<file path="src/rtl/apb_pkg.sv">
// apb_pkg: shared definitions for the APB master bridge.
//   APB_ADDR_W / APB_DATA_W : default address / data widths
//   apb_state_e             : bridge FSM state encoding
package apb_pkg;

  localparam int APB_ADDR_W = 32;
  localparam int APB_DATA_W = 8;

  typedef enum logic [1:0] {
    ST_IDLE   = 2'd0,
    ST_SETUP  = 2'd1,
    ST_ACCESS = 2'd2,
    ST_RESP   = 2'd3
  } apb_state_e;

endpackage

</file>
<file path="src/rtl/apb_wait_timer.sv">
// apb_wait_timer: ACCESS wait-state down-counter for the APB master bridge.
// Ports:
//   clk, presetn : clock, asynchronous active-low reset
//   load         : reload to TIMEOUT_CYCLES-1 (start of a new transfer)
//   dec          : one more ACCESS cycle without pready
//   expired      : terminal count reached; the current waiting cycle is the last allowed
module apb_wait_timer #(
  parameter int TIMEOUT_CYCLES = 16
) (
  input  logic clk,
  input  logic presetn,
  input  logic load,
  input  logic dec,
  output logic expired
);

  localparam int CNT_W = (TIMEOUT_CYCLES > 1) ? $clog2(TIMEOUT_CYCLES) : 1;
  localparam logic [CNT_W-1:0] CNT_INIT = CNT_W'(TIMEOUT_CYCLES - 1);

  logic [CNT_W-1:0] cnt;

  // Counter holds the number of further waiting cycles tolerated after the
  // current one, so terminal count zero flags the TIMEOUT_CYCLES-th wait.
  always_ff @(posedge clk or negedge presetn) begin
    if (!presetn) begin
      cnt <= '0;
    end else if (load) begin
      cnt <= CNT_INIT;
    end else if (dec && (cnt != '0)) begin
      cnt <= cnt - CNT_W'(1);
    end
  end

  assign expired = (cnt == '0);

endmodule

</file>
<file path="src/rtl/apb_master_bridge.sv">
// apb_master_bridge: turns a valid/ready command into one APB transfer and
// returns the result on a valid/ready response channel.
// Ports:
//   clk, presetn                        : clock, asynchronous active-low reset
//   cmd_valid/cmd_ready/cmd_write/
//   cmd_addr/cmd_wdata                  : command channel
//   rsp_valid/rsp_ready/rsp_rdata/
//   rsp_err/rsp_timeout                 : response channel
//   psel/penable/pwrite/paddr/pwdata/
//   prdata/pready/pslverr               : APB master port
// Optional feature: define APB_MASTER_TIMEOUT_EN to end an ACCESS phase after
// TIMEOUT_CYCLES cycles without pready (response flagged err + timeout).
//
// state  | meaning
// IDLE   | cmd_ready high, waiting for a command
// SETUP  | psel=1 penable=0, one cycle, pready ignored
// ACCESS | psel=1 penable=1 until pready (or timeout)
// RESP   | rsp_valid high until rsp_ready
module apb_master_bridge
  import apb_pkg::*;
#(
  parameter int ADDR_W         = APB_ADDR_W,
  parameter int DATA_W         = APB_DATA_W,
  parameter int TIMEOUT_CYCLES = 16
) (
  input  logic              clk,
  input  logic              presetn,
  input  logic              cmd_valid,
  output logic              cmd_ready,
  input  logic              cmd_write,
  input  logic [ADDR_W-1:0] cmd_addr,
  input  logic [DATA_W-1:0] cmd_wdata,
  output logic              rsp_valid,
  input  logic              rsp_ready,
  output logic [DATA_W-1:0] rsp_rdata,
  output logic              rsp_err,
  output logic              rsp_timeout,
  output logic              psel,
  output logic              penable,
  output logic              pwrite,
  output logic [ADDR_W-1:0] paddr,
  output logic [DATA_W-1:0] pwdata,
  input  logic [DATA_W-1:0] prdata,
  input  logic              pready,
  input  logic              pslverr
);

  apb_state_e state;
  logic       accept;
  logic       timeout_hit;

  assign cmd_ready = (state == ST_IDLE);
  assign accept    = cmd_valid && (state == ST_IDLE);

`ifdef APB_MASTER_TIMEOUT_EN
  logic timer_dec;
  logic timeout_q;

  assign timer_dec = (state == ST_ACCESS) && !pready;

  apb_wait_timer #(
    .TIMEOUT_CYCLES(TIMEOUT_CYCLES)
  ) u_wait_timer (
    .clk     (clk),
    .presetn (presetn),
    .load    (accept),
    .dec     (timer_dec),
    .expired (timeout_hit)
  );

  assign rsp_timeout = timeout_q;
`else
  assign timeout_hit = 1'b0;
  assign rsp_timeout = 1'b0;
`endif

  always_ff @(posedge clk or negedge presetn) begin
    if (!presetn) begin
      state     <= ST_IDLE;
      psel      <= 1'b0;
      penable   <= 1'b0;
      pwrite    <= 1'b0;
      paddr     <= '0;
      pwdata    <= '0;
      rsp_valid <= 1'b0;
      rsp_rdata <= '0;
      rsp_err   <= 1'b0;
`ifdef APB_MASTER_TIMEOUT_EN
      timeout_q <= 1'b0;
`endif
    end else begin
      case (state)
        ST_IDLE: begin
          if (accept) begin
            state   <= ST_SETUP;
            psel    <= 1'b1;
            penable <= 1'b0;
            pwrite  <= cmd_write;
            paddr   <= cmd_addr;
            pwdata  <= cmd_write ? cmd_wdata : '0;
          end
        end
        ST_SETUP: begin
          state   <= ST_ACCESS;
          penable <= 1'b1;
        end
        ST_ACCESS: begin
          // pready wins over a timeout landing on the same cycle
          if (pready) begin
            state     <= ST_RESP;
            psel      <= 1'b0;
            penable   <= 1'b0;
            rsp_valid <= 1'b1;
            rsp_rdata <= pwrite ? '0 : prdata;
            rsp_err   <= pslverr;
`ifdef APB_MASTER_TIMEOUT_EN
            timeout_q <= 1'b0;
`endif
          end else if (timeout_hit) begin
            state     <= ST_RESP;
            psel      <= 1'b0;
            penable   <= 1'b0;
            rsp_valid <= 1'b1;
            rsp_rdata <= '0;
            rsp_err   <= 1'b1;
`ifdef APB_MASTER_TIMEOUT_EN
            timeout_q <= 1'b1;
`endif
          end
        end
        ST_RESP: begin
          if (rsp_ready) begin
            state     <= ST_IDLE;
            rsp_valid <= 1'b0;
          end
        end
        default: state <= ST_IDLE;
      endcase
    end
  end

endmodule

</file>
<file path="config.mk">
export PLATFORM = ihp-sg13g2
export DESIGN_NAME = apb_master_bridge
export DESIGN_NICKNAME = d
export VERILOG_FILES = /design/src/rtl/apb_pkg.sv /design/src/rtl/apb_wait_timer.sv /design/src/rtl/apb_master_bridge.sv
export SDC_FILE = /design/constraint.sdc
export NUM_CORES = 1
export LEC_CHECK = 0
export BUFFER_PORTS_ARGS = -buffer_cell sg13g2_buf_4
export CORE_AREA = 20 20 89 143
export DETAILED_ROUTE_END_ITERATION = 16
export DIE_AREA = 0 0 109 163
export HOLD_SLACK_MARGIN = 0.1
export PLACE_DENSITY_LB_ADDON = 0.25
export SLEW_MARGIN = 10
export SYNTH_ARGS = -nofsm -noshare
export SYNTH_HDL_FRONTEND = slang
export SYNTH_SLANG_ARGS = --single-unit
</file>
<file path="constraint.sdc">
create_clock -name clk -period 1.3 [get_ports clk]
set_input_delay 0.195 -clock clk [delete_from_list [all_inputs] [get_ports clk]]
set_output_delay 0.195 -clock clk [all_outputs]
set_load 0.05 [all_outputs]
</file>
<file path="ihp-sg13g2_excerpts/config.mk">
# Excerpt of ihp-sg13g2/config.mk
# A value set with ?= is a default, which the design's own settings replace.
export DONT_USE_CELLS += \
sg13g2_lgcp_1 \
sg13g2_sighold \
sg13g2_slgcp_1 \
sg13g2_dfrbp_2
export IO_PLACER_V ?= Metal2
export IO_PLACER_H ?= Metal3
export MIN_ROUTING_LAYER    ?= Metal2
export MAX_ROUTING_LAYER    ?= Metal5
</file>
<file path="ihp-sg13g2_excerpts/tech.lef">
# Excerpt of ihp-sg13g2/lef/sg13g2_tech.lef
LAYER Metal2
  TYPE ROUTING ;
  DIRECTION VERTICAL ;
  PITCH 0.48 ;
  WIDTH 0.20 ;
END Metal2
LAYER Metal3
  TYPE ROUTING ;
  DIRECTION HORIZONTAL ;
  PITCH 0.42 ;
  WIDTH 0.20 ;
END Metal3
LAYER Metal4
  TYPE ROUTING ;
  DIRECTION VERTICAL ;
  PITCH 0.48 ;
  WIDTH 0.20 ;
END Metal4
LAYER Metal5
  TYPE ROUTING ;
  DIRECTION HORIZONTAL ;
  PITCH 0.42 ;
  WIDTH 0.20 ;
END Metal5
# Excerpt of ihp-sg13g2/lef/sg13g2_stdcell.lef
SITE CoreSite
  CLASS CORE ;
  SIZE 0.48 BY 3.78 ;
END CoreSite
</file>
<file path="ihp-sg13g2_excerpts/setRC.tcl">
# Excerpt of ihp-sg13g2/setRC.tcl
# Resistance in kohm and capacitance in pF, per um of wire. Final timing uses extracted values instead.
set_layer_rc -layer Metal2 -resistance 2.53519E-03 -capacitance 1.69121E-04
set_layer_rc -layer Metal3 -resistance 1.54329E-03 -capacitance 1.82832E-04
set_layer_rc -layer Metal4 -resistance 6.31424E-04 -capacitance 1.66454E-04
set_layer_rc -layer Metal5 -resistance 6.84051E-04 -capacitance 8.57431E-05
set_wire_rc -signal -resistance 2.07259E-03 -capacitance 1.73072E-04
set_wire_rc -clock -resistance 2.48603E-03 -capacitance 1.44812E-04
</file>
<file path="ihp-sg13g2_excerpts/cells.lib">
/* An excerpt, not the whole library; the values are those that the flow read. Cells: for some kinds
   of gate, the type with the most total area after synthesis of run 1. Some cells of the worst
   setup path after synthesis of run 1 are included. Delay tables are given for some arcs of that
   path. The other tables are samples, cut to their first index points. Other cells, attributes and
   tables are omitted. */
/* ihp-sg13g2/lib/sg13g2_stdcell_typ_1p20V_25C.lib */
library (sg13g2_stdcell_typ_1p20V_25C) {
  delay_model : table_lookup;
  capacitive_load_unit (1,pf);
  leakage_power_unit : "1pW";
  time_unit : "1ns";
  voltage_unit : "1V";
  nom_temperature : 25;
  nom_voltage : 1.2;
  operating_conditions (sg13g2_stdcell_typ_1p20V_25C) {
    process : 1;
    temperature : 25;
    voltage : 1.2;
  }
  lu_table_template (TIMING_DELAY_7x7ds1) {
    variable_1 : input_net_transition;
    variable_2 : total_output_net_capacitance;
  }
  power_lut_template (passive_POWER_7x1ds1) {
    variable_1 : input_transition_time;
  }
  cell (sg13g2_buf_8) {
    area : 23.5872;
    cell_leakage_power : 692.69;
    pin (X) {
      direction : "output";
      function : "A";
      max_capacitance : 2.4;
    }
    pin (A) {
      direction : "input";
      capacitance : 0.00856578;
    }
  }
  cell (sg13g2_dfrbpq_1) {
    area : 48.9888;
    cell_leakage_power : 510.516;
    pin (Q) {
      direction : "output";
      function : "IQ";
      max_capacitance : 0.3;
    }
    pin (CLK) {
      direction : "input";
      capacitance : 0.00276968;
      internal_power () {
        rise_power (passive_POWER_7x1ds1) {
          index_1 ("0.0186, 0.0966, 0.174");
          values ( \
            "0.0110468, 0.0106605, 0.0106869" \
          );
        }
      }
    }
    pin (D) {
      direction : "input";
      capacitance : 0.00141962;
    }
    pin (RESET_B) {
      direction : "input";
      capacitance : 0.00508666;
    }
    ff (IQ,IQN) {
      clear : "RESET_B'";
      clocked_on : "CLK";
      next_state : "D";
    }
  }
  cell (sg13g2_mux2_1) {
    area : 18.144;
    cell_leakage_power : 246.339;
    pin (X) {
      direction : "output";
      function : "(!S*A0)+(S*A1)";
      max_capacitance : 0.3;
    }
    pin (A0) {
      direction : "input";
      capacitance : 0.00278055;
    }
    pin (A1) {
      direction : "input";
      capacitance : 0.00288461;
    }
    pin (S) {
      direction : "input";
      capacitance : 0.00505031;
    }
  }
  cell (sg13g2_nand2_2) {
    area : 10.8864;
    pin (Y) {
      direction : "output";
      function : "!(A*B)";
      max_capacitance : 0.6;
      timing () {
        related_pin : "B";
        timing_sense : negative_unate;
        timing_type : combinational;
        cell_fall (TIMING_DELAY_7x7ds1) {
          index_1 ("0.0186, 0.0966, 0.174, 0.3294, 0.6408, 1.263, 2.5074");
          index_2 ("0.001, 0.0468, 0.078, 0.1296, 0.216, 0.36, 0.6");
          values ( \
            "0.0335398, 0.133185, 0.199677, 0.309473, 0.493418, 0.799786, 1.31017", \
            "0.0573555, 0.170153, 0.237361, 0.347459, 0.53152, 0.838136, 1.34871", \
            "0.0707263, 0.201703, 0.271956, 0.383336, 0.567648, 0.874229, 1.38559", \
            "0.0874377, 0.253501, 0.332187, 0.450887, 0.638709, 0.946017, 1.45676", \
            "0.109149, 0.33448, 0.431088, 0.567201, 0.771483, 1.08904, 1.60204", \
            "0.141235, 0.454795, 0.580609, 0.752435, 0.993675, 1.34648, 1.8855", \
            "0.190172, 0.620193, 0.797667, 1.02807, 1.33693, 1.76615, 2.37824" \
          );
        }
      }
    }
    pin (A) {
      direction : "input";
      capacitance : 0.00559162;
    }
    pin (B) {
      direction : "input";
      capacitance : 0.00571313;
    }
  }
  cell (sg13g2_nor2_2) {
    area : 10.8864;
    pin (Y) {
      direction : "output";
      function : "!(A+B)";
      max_capacitance : 0.3;
      timing () {
        related_pin : "B";
        timing_sense : negative_unate;
        timing_type : combinational;
        cell_rise (TIMING_DELAY_7x7ds1) {
          index_1 ("0.0186, 0.0966, 0.174, 0.3294, 0.6408, 1.263, 2.5074");
          index_2 ("0.001, 0.0234, 0.039, 0.0648, 0.108, 0.18, 0.3");
          values ( \
            "0.0310609, 0.0993172, 0.144975, 0.219761, 0.344584, 0.552478, 0.899323", \
            "0.0515849, 0.133242, 0.179925, 0.255235, 0.380412, 0.588677, 0.935714", \
            "0.062146, 0.161613, 0.212425, 0.289809, 0.415365, 0.623506, 0.970105", \
            "0.0767924, 0.204997, 0.266687, 0.354271, 0.486423, 0.696637, 1.04305", \
            "0.0960221, 0.26652, 0.346924, 0.456857, 0.612191, 0.839146, 1.19266", \
            "0.121341, 0.34647, 0.454533, 0.599503, 0.797765, 1.07213, 1.46405", \
            "0.153764, 0.45101, 0.594452, 0.790402, 1.05603, 1.41106, 1.90204" \
          );
        }
      }
    }
    pin (A) {
      direction : "input";
      capacitance : 0.00580332;
    }
    pin (B) {
      direction : "input";
      capacitance : 0.00560432;
    }
  }
}
</file>
; Word level (Yosys, flattened, before mapping)
; Index checks and enable logic that the tools add are counted.
[word_totals]
register_bits = 55
latchBits = 0
ramBits = 0
romBits = 0
inputBits = 55
out_inout_bits = 55
elab_cells = 42
n_memories = 0
[op_classes]
addsub = 0
multipliers = 0
n_div = 0
order_cmp = 0
eq_ne = 6
shifts = 0
n_mux = 16
bitwise_logic = 0
reduce_logical = 11
[ops]
columns = operator, n
row1 = 8-bit 2-to-1 mux, 3
row2 = 3-bit AND reduction, 4
row3 = 2-bit case mux with 4 select lines, 1
row4 = 1-bit 2-to-1 mux, 6
row5 = 2-bit 2-to-1 mux, 3
row6 = 2-bit == test (second input constant), 2
row7 = 2-bit inequality test (second input constant), 2
row8 = 1-bit case mux with 2 select lines, 2
row9 = 2-bit AND reduction, 2
row10 = 2-bit nonzero test, 2
row11 = 1-bit case mux with 3 select lines, 1
row12 = 3-bit nonzero test, 1
row13 = 2-bit by 1-bit == test with 1-bit output (second input constant), 1
row14 = 2-bit zero test, 1
row15 = 2-bit by 1-bit inequality test with 1-bit output (second input constant), 1
row16 = 1-bit logical AND, 1

; Depth between registers and ports, before layout
; Gate-level depths: netlist of run 1.
[logic_depth]
word_depth = 4
mapped_depth = 6
mapped_depth_nobuf = 3

; Least setup slack after synthesis of run 1
; Ideal clock, no wire load.
[synth_timing]
kind = flip-flop to flip-flop
start = register state[1]
end = register pwrite
setup_ns = 0.122
arrival_ns = 0.915
t_required_ns = 1.178
path_slack_ns = 0.263
path_stages_with_launch = 6
path_buffers = 2
synth_period_minus_slack_ns = 1.037
path_cell_list = dfrbpq_1 buf_8 nor2_2 nand2_2 buf_8 mux2_1
[synth_between]
elab_chain_cells = 3
[synth_lines]
columns = element, line
row1 = "start, declared", apb_master_bridge.sv:48  ; apb_state_e state;
row2 = "start signal, assigned", apb_master_bridge.sv:79  ; state <= ST_IDLE;
row3 = "start signal, assigned", apb_master_bridge.sv:95  ; state <= ST_SETUP;
row4 = "start signal, assigned", apb_master_bridge.sv:104  ; state <= ST_ACCESS;
row5 = 2-bit zero test (*), n/a
row6 = net cmd_ready, apb_master_bridge.sv:29  ; output logic cmd_ready,
row7 = 1-bit logical AND, apb_master_bridge.sv:53  ; assign accept = cmd_valid && (state == ST_IDLE);
row8 = 2-bit AND reduction (no line) (*), n/a
row9 = "end signal, assigned", apb_master_bridge.sv:98  ; pwrite <= cmd_write;
row10 = "end, declared", apb_master_bridge.sv:40  ; output logic pwrite,
; Mark *: on every way through the listed nets, which the timed path passes. The rest lies on a longest branch.
; A chain may end at the register's enable or synchronous reset.

; Worst setup path in the final report of run 1
[layout_timing]
start = register state[1]
end = register rsp_rdata[0]
[layout_between]
elab_chain_cells = 2
[layout_lines]
columns = element, line
row1 = 2-bit == test, apb_master_bridge.sv:92  ; case (state)
row2 = 2-bit AND reduction (no line), n/a
row3 = "end signal, assigned", apb_master_bridge.sv:114  ; rsp_rdata <= pwrite ? '0 : prdata;
row4 = "end, declared", apb_master_bridge.sv:35  ; output logic [DATA_W-1:0] rsp_rdata,
; No other way between the ends.

; Use of the excerpt's cells after synthesis of run 1
[synth_cell_usage]
columns = cell, n, area_um2
row1 = dfrbpq_1, 55, 2694.4
row2 = mux2_1, 41, 743.9
row3 = buf_8, 5, 117.9
row4 = nand2_2, 1, 10.9
row5 = nor2_2, 1, 10.9
row6 = other types (13), 56, 495.3
row7 = total, 159, 4073.3

; Worst setup path after synthesis of run 1, arc by arc
; Ideal clock, no wire load.
[synth_path_start]
kind = flip-flop to flip-flop
launch_clock_arrival_ns = 0.0000
[synth_arcs]
columns = cell, arc, edges, in_slew_ns, fanout, load_pF, cell_delay_ns
row1 = dfrbpq_1, CLK -> Q, rise -> fall, 0.0000, 1, 0.0084, 0.1635
row2 = buf_8, A -> X, fall -> fall, 0.0358, 9, 0.0290, 0.0811
row3 = nor2_2, B -> Y, fall -> rise, 0.0269, 3, 0.0589, 0.2064
row4 = nand2_2, B -> Y, rise -> fall, 0.2568, 5, 0.0387, 0.2028
row5 = buf_8, A -> X, fall -> fall, 0.1501, 10, 0.0500, 0.1353
row6 = mux2_1, S -> X, fall -> rise, 0.0387, 1, 0.0014, 0.1254
[synth_path_end]
arrival_ns = 0.9145
t_required_ns = 1.1780
path_slack_ns = 0.2635

==> results.yml, run 1 <==
logic_synthesis:
  synth_xor_area_share_pct: 0
  netlist_instances: 159
  ys_warn_count: 1
  netlist_top_cells_area: "sg13g2_dfrbpq_1, sg13g2_mux2_1, sg13g2_buf_8, sg13g2_o21ai_1, sg13g2_and2_1"
  syn_avg_cell_area_um2: 25.62
  synthDominantAreaCellType: "sg13g2_dfrbpq_1"
  synthesis.nets: 214
  yosysUniqueCellTypes: 18
  syn_area_um2: 4073
  muxShareOfSynthArea_pct: 18.75
  post_synth_top_area_share_pct: 66.15
  synth_comb_area_leader: "multiplexers"
  post_synth_and_or_nand_nor_area_fraction_pct: 6.815
  complex_gate_fraction_of_the_synthesized_area_pct: 4.098
  synth.ff_latch_count: 55
  synth_top_flop_cell: "sg13g2_dfrbpq_1"
  synth_seq_area_share_pct: 66.15
layout:
  nFillCells: 353
  final_area_um2: 5831
  area.growth.synth_to_final_pct: 43.16
  antennaDiodeCount: 0
  layoutNonFillerInstCount: 290
  drive_above_1_share_pct: 44.48
  final_net_count: 346
place:
  routability_cong: 0.5659
  place.detailed.hpwl_mm: 7.405
  placed_cell_area_um2: 5695
  io_buffer_count: 108
  place.detailed.instances: 280
sta:
  clock.fmax_mhz: 916.6
  fin_hold_ws_ns: 0.1371
  worst_slew_pin_slew_ns: 0.3025
  rsz0062_at_grt: "false"
  headroom_to_the_max_slew_limit_pct: 87.94
  report.final.hold_viol_count: 0
  slew_violations: 0
  finalSetupTns_ns: 0
  timing.final.setup_violations: 0
  fanout_violations: 0
  final_setup_skew_ns: 0.003320
  timing.final.crit_period_ns: 1.091
  period_share_pct: 83.92
critical_path:
  worst-path-max-fanout: 8
  critical_path.slowest_cell: "sg13g2_nand3b_1"
  critPathMaxStageDelay_ns: 0.29
  worst-r2r-setup-slack_ns: 0.21
  cp_cell_sequence: "buf_1, nand3b_1, buf_2, o21ai_1"
  critPathKind: "reg -> reg"
  kind_of_start_point_of_the_critical_path: "flop"
  cp_data_arrival_time_ns: 1.19
  worst_ep_required_time_ns: 1.40
  worstSetupEndpointType: "flop"
cts:
  tritoncts_num_sinks: 55
  worst_setup_hold_path_clk_slew_ns: 0.05
  root_buffer: "sg13g2_buf_4"
  worst_skew_pair.late_latency_ns: 0.23
  ctsResizeCount: 0
  ctsHtreeMaxLevel: 3
  cts_max_path_buffers: 2
  postCtsHoldBufs: 0
  post-cts-setup-buffer-count: 0
  numCtsBuffers: 9
  cts_tree: "done"
min_path:
  hp-class: "in -> reg"
global_route:
  grt_max_degree: 9
  antenna_found_initial: 0
  grt_use_total_pct: 7.019
  globalRoute.totalOverflow: 0
  first_pass_grt_wire_length_mm: 12.82
  first_global_vias: 1703
route:
  detail_route.vias_per_cell: 5.172
  wl_final_mm: 8.545
  final_antenna_net_count: 0
  detail_route.iter0.violations: 69
  route.vias.total: 1500
  final_routed_wire_length_divided_by_cell_count_um: 29.47
  firstDrtPassIters: 4
  route.detailed.drc: 0
floorplan:
  dieArea_um2: 17770
  nWellTaps: 0
  dieHeight_um: 163
  initial_utilization_pct: 50.64
  core.rowCount: 31
  pin_count: 110
  die-width_um: 109
  core_area_um2: 8043
power:
  leakage_uw: 0.1911
  power_per_cell_area_nw_per_um2: 1290
  irDropWorstVdd_uv: 8331
flow_run:
  number_of_max_capacitance_violations_reported: 0
status:
  run_status: "finished, final reports clean"
-- per-layer routing --
metal	wire [µm]	track usage, %	share of wire, %	vias to the layer above
Metal5	0	0	0	-
Metal4	1	0	0.012	0
Metal3	3577	10.60	42	2
Metal2	4966	18.59	58	649
Metal1	-	-	-	849
-- state kept, by name, summed over array words and instances, names as in the netlist --
register,cells
state,2
paddr,32
pwrite,1
rsp_valid,1
rsp_rdata,8
rsp_err,1
penable,1
psel,1
pwdata,8
-- logic make-up after synthesis --
| kind of cell | count (synthesis) |
|---|---|
| flops | 55 |
| mux | 42 |
| simple gates | 31 |
| compound gates | 18 |
| buf+inv | 12 |
| other cells | 1 |
-- cell usage in the layout (no fill, tap or decap), types with 2 or more instances in the layout --
cell type / count
sg13g2_buf_4: 122
sg13g2_mux2_1: 41
sg13g2_buf_2: 4
sg13g2_nand2_1: 8
sg13g2_nand3b_1: 2
sg13g2_and2_1: 9
sg13g2_dfrbpq_1: 55
sg13g2_o21ai_1: 12
sg13g2_nor2b_1: 2
sg13g2_a21oi_1: 5
sg13g2_nand2b_1: 8
sg13g2_buf_1: 12
sg13g2_inv_1: 5
-- path summary, 6_finish.rpt --
| check | start | end | cells after the start |
|---|---|---|---|
| min in group asynchronous | presetn | paddr[12] | 1 |
| max in group asynchronous | presetn | paddr[25] | 3 |
| hold / removal | prdata[1] | rsp_rdata[1] | 3 |
| setup reg to reg | state[1] | rsp_rdata[0] | 4 |
| setup / recovery | state[1] | rsp_rdata[0] | 4 |
| hold reg to reg | rsp_rdata[2] | rsp_rdata[2] | 2 |
-- cell type report --
class	count	area, µm²	share of cell area, %
Inverter	4	21.77	0.3734
Sequential cell	55	2694	46.20
Multi-Input combinational cell	91	1208	20.72
Timing Repair Buffer	129	1764	30.24
Clock inverter	1	5.443	0.09334
Tie cell	1	7.258	0.1245
Clock buffer	9	130.6	2.240
-- report_power, final --
group	total (µW)	internal, µW	switching (µW)
Sequential	3710	3400	309
Combinational	3230	1370	1860
Clock	586	257	328
Total	7520	5030	2500
-- per-stage QoR --
step / power (µW) / utilization [%] / worst slack (ns)
after floorplan: 5731 / - / 0.2635
after global placement: 6974 / 70.81 / 0.2954
after detailed placement: 7017 / 70.81 / 0.2224
after CTS: 7600 / 72.50 / 0.2139
after global routing: 7824 / 72.50 / 0.1193
final: 7525 / 72.50 / 0.2090
-- Yosys cell counts, types with 2 or more instances --
cell / count
sg13g2_a21oi_1: 5
sg13g2_and2_1: 9
sg13g2_buf_1: 2
sg13g2_buf_8: 5
sg13g2_dfrbpq_1: 55
sg13g2_inv_1: 4
sg13g2_mux2_1: 41
sg13g2_nand2_1: 8
sg13g2_nand2b_1: 8
sg13g2_nand3b_1: 2
sg13g2_nor2b_1: 2
sg13g2_o21ai_1: 12
-- worst max-delay path: cells and delay by family (launching register included) --
kind	cells	cell delay (ns)
DFF	1	0.24
buffers and inverters	2	0.33
and+or+nand+nor	1	0.29
AOI/OAI and AO/OA	1	0.10
Note: power is estimated with default switching activity, not from simulation.
==> inputs of run 2 (changes only) <==
Settings changed: ABC_AREA set to 1, CORE_AREA 20 20 89 143 to 20 20 93 150, DIE_AREA 0 0 109 163 to 0 0 113 170.
Clock period 1.3 ns to 1.1 ns, I/O delays scaled along.
==> run 2 against run 1 <==
Die area is 8.1% higher. Total power is 15% higher. Hold slack worse by 0.019 ns. Synthesized cell count is 63% higher. First-iteration DRC count is 150% higher. Largest power group unchanged. Largest cell class unchanged. Register-to-register slack worse by 0.11 ns. Clock power is 20% higher. Via count is 47% higher. Combinational power is 14% higher. Non-clock buffer count is 47 higher. Sequential power is 16% higher.
==> results.yml, run 2 <==
route:
  wl_final_mm: 10.94
  detail_route.iter0.violations: 171
  final_antenna_net_count: 0
  firstDrtPassIters: 4
  detail_route.vias_per_cell: 5.142
  route.detailed.drc: 0
  final_routed_wire_length_divided_by_cell_count_um: 25.50
  route.vias.total: 2206
floorplan:
  core.rowCount: 33
  pin_count: 110
  dieHeight_um: 170
  initial_utilization_pct: 47.56
  core_area_um2: 9041
  nWellTaps: 0
  die-width_um: 113
  dieArea_um2: 19210
sta:
  headroom_to_the_max_slew_limit_pct: 89.02
  fin_hold_ws_ns: 0.1179
  worst_slew_pin_slew_ns: 0.2754
  slew_violations: 0
  finalSetupTns_ns: 0
  timing.final.crit_period_ns: 1.014
  timing.final.setup_violations: 0
  final_setup_skew_ns: 0.001642
  clock.fmax_mhz: 986.6
  period_share_pct: 92.14
  fanout_violations: 0
  report.final.hold_viol_count: 0
  rsz0062_at_grt: "false"
critical_path:
  kind_of_start_point_of_the_critical_path: "flop"
  worst-r2r-setup-slack_ns: 0.10
  worst-path-max-fanout: 7
  critPathMaxStageDelay_ns: 0.23
  critPathKind: "reg -> out"
  worstSetupEndpointType: "output pin"
  cp_cell_sequence: "nor2_2, buf_2, buf_4"
  cp_data_arrival_time_ns: 0.85
  worst_ep_required_time_ns: 0.94
  critical_path.slowest_cell: "sg13g2_dfrbpq_1"
cts:
  worst_skew_pair.late_latency_ns: 0.23
  tritoncts_num_sinks: 55
  cts_tree: "done"
  numCtsBuffers: 9
  worst_setup_hold_path_clk_slew_ns: 0.05
  cts_max_path_buffers: 2
  root_buffer: "sg13g2_buf_4"
  ctsHtreeMaxLevel: 3
global_route:
  first_pass_grt_wire_length_mm: 16.34
  globalRoute.totalOverflow: 0
  first_global_vias: 2285
  antenna_found_initial: 0
  grt_use_total_pct: 8.093
  grt_max_degree: 9
layout:
  antennaDiodeCount: 0
  ff_latch_area_um2: 2696
  nFillCells: 419
  most-common-layout-cells: "sg13g2_nand2_1, sg13g2_buf_4, sg13g2_dfrbpq_1"
  final_common_cell: "sg13g2_nand2_1"
  largest_register_ffs: 32
  largestRegisters: "paddr: 32 flops, pwdata: 8 flops, rsp_rdata: 8 flops"
  multiInputGateArea_um2: 1446
  regMostFlops: "paddr"
  area.growth.synth_to_final_pct: 55.57
  drive_above_1_share_pct: 31.47
  final_net_count: 485
logic_synthesis:
  synthTopCellsByCount: "sg13g2_nand2_1, sg13g2_dfrbpq_1, sg13g2_nand3_1"
  syn_avg_cell_area_um2: 16.60
  synth_seq_area_share_pct: 62.66
  netlist_instances: 259
  synth.ff_latch_count: 55
  syn_area_um2: 4300
  synthesis.nets: 314
  synthDominantAreaCellType: "sg13g2_dfrbpq_1"
  ys_warn_count: 1
  synth_top_flop_cell: "sg13g2_dfrbpq_1"
  post-synth-top-count-cell: "sg13g2_nand2_1"
  netlist_top_cells_area: "sg13g2_dfrbpq_1, sg13g2_nand2_1, sg13g2_nand3_1, sg13g2_nor2b_1, sg13g2_buf_1"
  post_synth_top_area_share_pct: 62.66
  yosysUniqueCellTypes: 15
power:
  power_per_cell_area_nw_per_um2: 1298
  switchingPower_uw: 3061
  p_sw_share_pct: 35.24
  internal-power_uw: 5625
  leakage_uw: 0.2039
  pwr-share-clk_pct: 8.1
  finalPower_uw: 8686
  part_of_the_power_in_registers_pct: 49.5
  irDropWorstVdd_uv: 13410
  comb_power_share_pct: 42.4
min_path:
  hp-class: "in -> reg"
status:
  run_status: "finished, final reports clean"
place:
  routability_cong: 0.4998
  place.detailed.hpwl_mm: 8.219
  io_buffer_count: 108
flow_run:
  number_of_max_capacitance_violations_reported: 0
==> run 2: cell count changes in the layout (fill, tap and decap cells not counted), moves of 2 or more <==
cell	before	now
sg13g2_nand2_1	8	124
sg13g2_mux2_1	41	0
sg13g2_nand3_1	0	37
sg13g2_dlygate4sd3_1	0	32
sg13g2_o21ai_1	12	0
sg13g2_buf_1	12	22
sg13g2_and2_1	9	0
sg13g2_buf_2	4	13
sg13g2_nor2b_1	2	9
sg13g2_a21oi_1	5	1
sg13g2_buf_4	122	118
sg13g2_nand3b_1	2	0
==> run 2: worst paths after layout <==
kind | depth (start not counted) | endpoint | from
setup reg to reg | 6 | paddr[6] | state[0]
min in group asynchronous | 1 | pwdata[6] | presetn
hold / removal | 3 | paddr[28] | cmd_addr[28]
max in group asynchronous | 3 | paddr[5] | presetn
setup / recovery | 3 | cmd_ready | state[0]
hold reg to reg | 2 | paddr[1] | paddr[1]
==> run 2: metrics by stage <==
step	instances	util, %	area [µm²]	worst slack [ns]
final	429	73.99	6690	0.08642
after global routing	429	73.99	6690	0.01350
after CTS	428	73.73	6666	0.05316
after detailed placement	385	66.45	6007	0.1451
after global placement	385	66.45	6007	0.1722
after floorplan	259	-	4300	0.1623
==> run 2: cells by family after synthesis <==
family | after synthesis | synth area share [%]
AO/OA/AOI/OAI | 1 | 0.2110
buffers and inverters | 20 | 3.544
flip-flops | 55 | 62.66
other | 1 | 0.1688
AND/OR/NAND/NOR | 182 | 33.42
==> run 2: what timing repair did <==
| item | in CTS | in global routing |
|---|---|---|
| setup buffers | 3 | 0 |
| pin swaps | 1 | 0 |
| hold buffers | 31 | 1 |
| endpoints found under the setup margin | 1 | 12 |
| resized for setup | 1 | 4 |
| hold endpoints to repair | 31 | 1 |
==> run 2: per-layer routing <==
metal | GRT usage, % | wire length, µm | up-vias
Metal5 | 0 | 0 | -
Metal4 | 0 | 141 | 0
Metal3 | 9.895 | 3987 | 22
Metal2 | 24.24 | 6812 | 986
Metal1 | - | - | 1198
==> run 2: power by group through the flow <==
stage                     registers [µW]  logic, µW  clock network [µW]
after floorplan                     5640        735                   0
after global placement              4310       3550                   0
after detailed placement            4320       3600                   0
after CTS                           4290       3690                 722
after global routing                4370       3910                 787
final                               4300       3680                 706
==> run 2: cell type report <==
class                           instances  area share [%]
Clock inverter                          1         0.08137
Tie cell                                1          0.1085
Sequential cell                        55           40.30
Inverter                                4          0.3255
Clock buffer                            9           1.953
Timing Repair Buffer                  176           35.61
Multi-Input combinational cell        183           21.62
==> run 2: critical path: cells and delay by family (launching register included) <==
family / cells / cell delay (ns)
flops: 1 / 0.23
buf+inv: 2 / 0.28
simple gates: 1 / 0.10
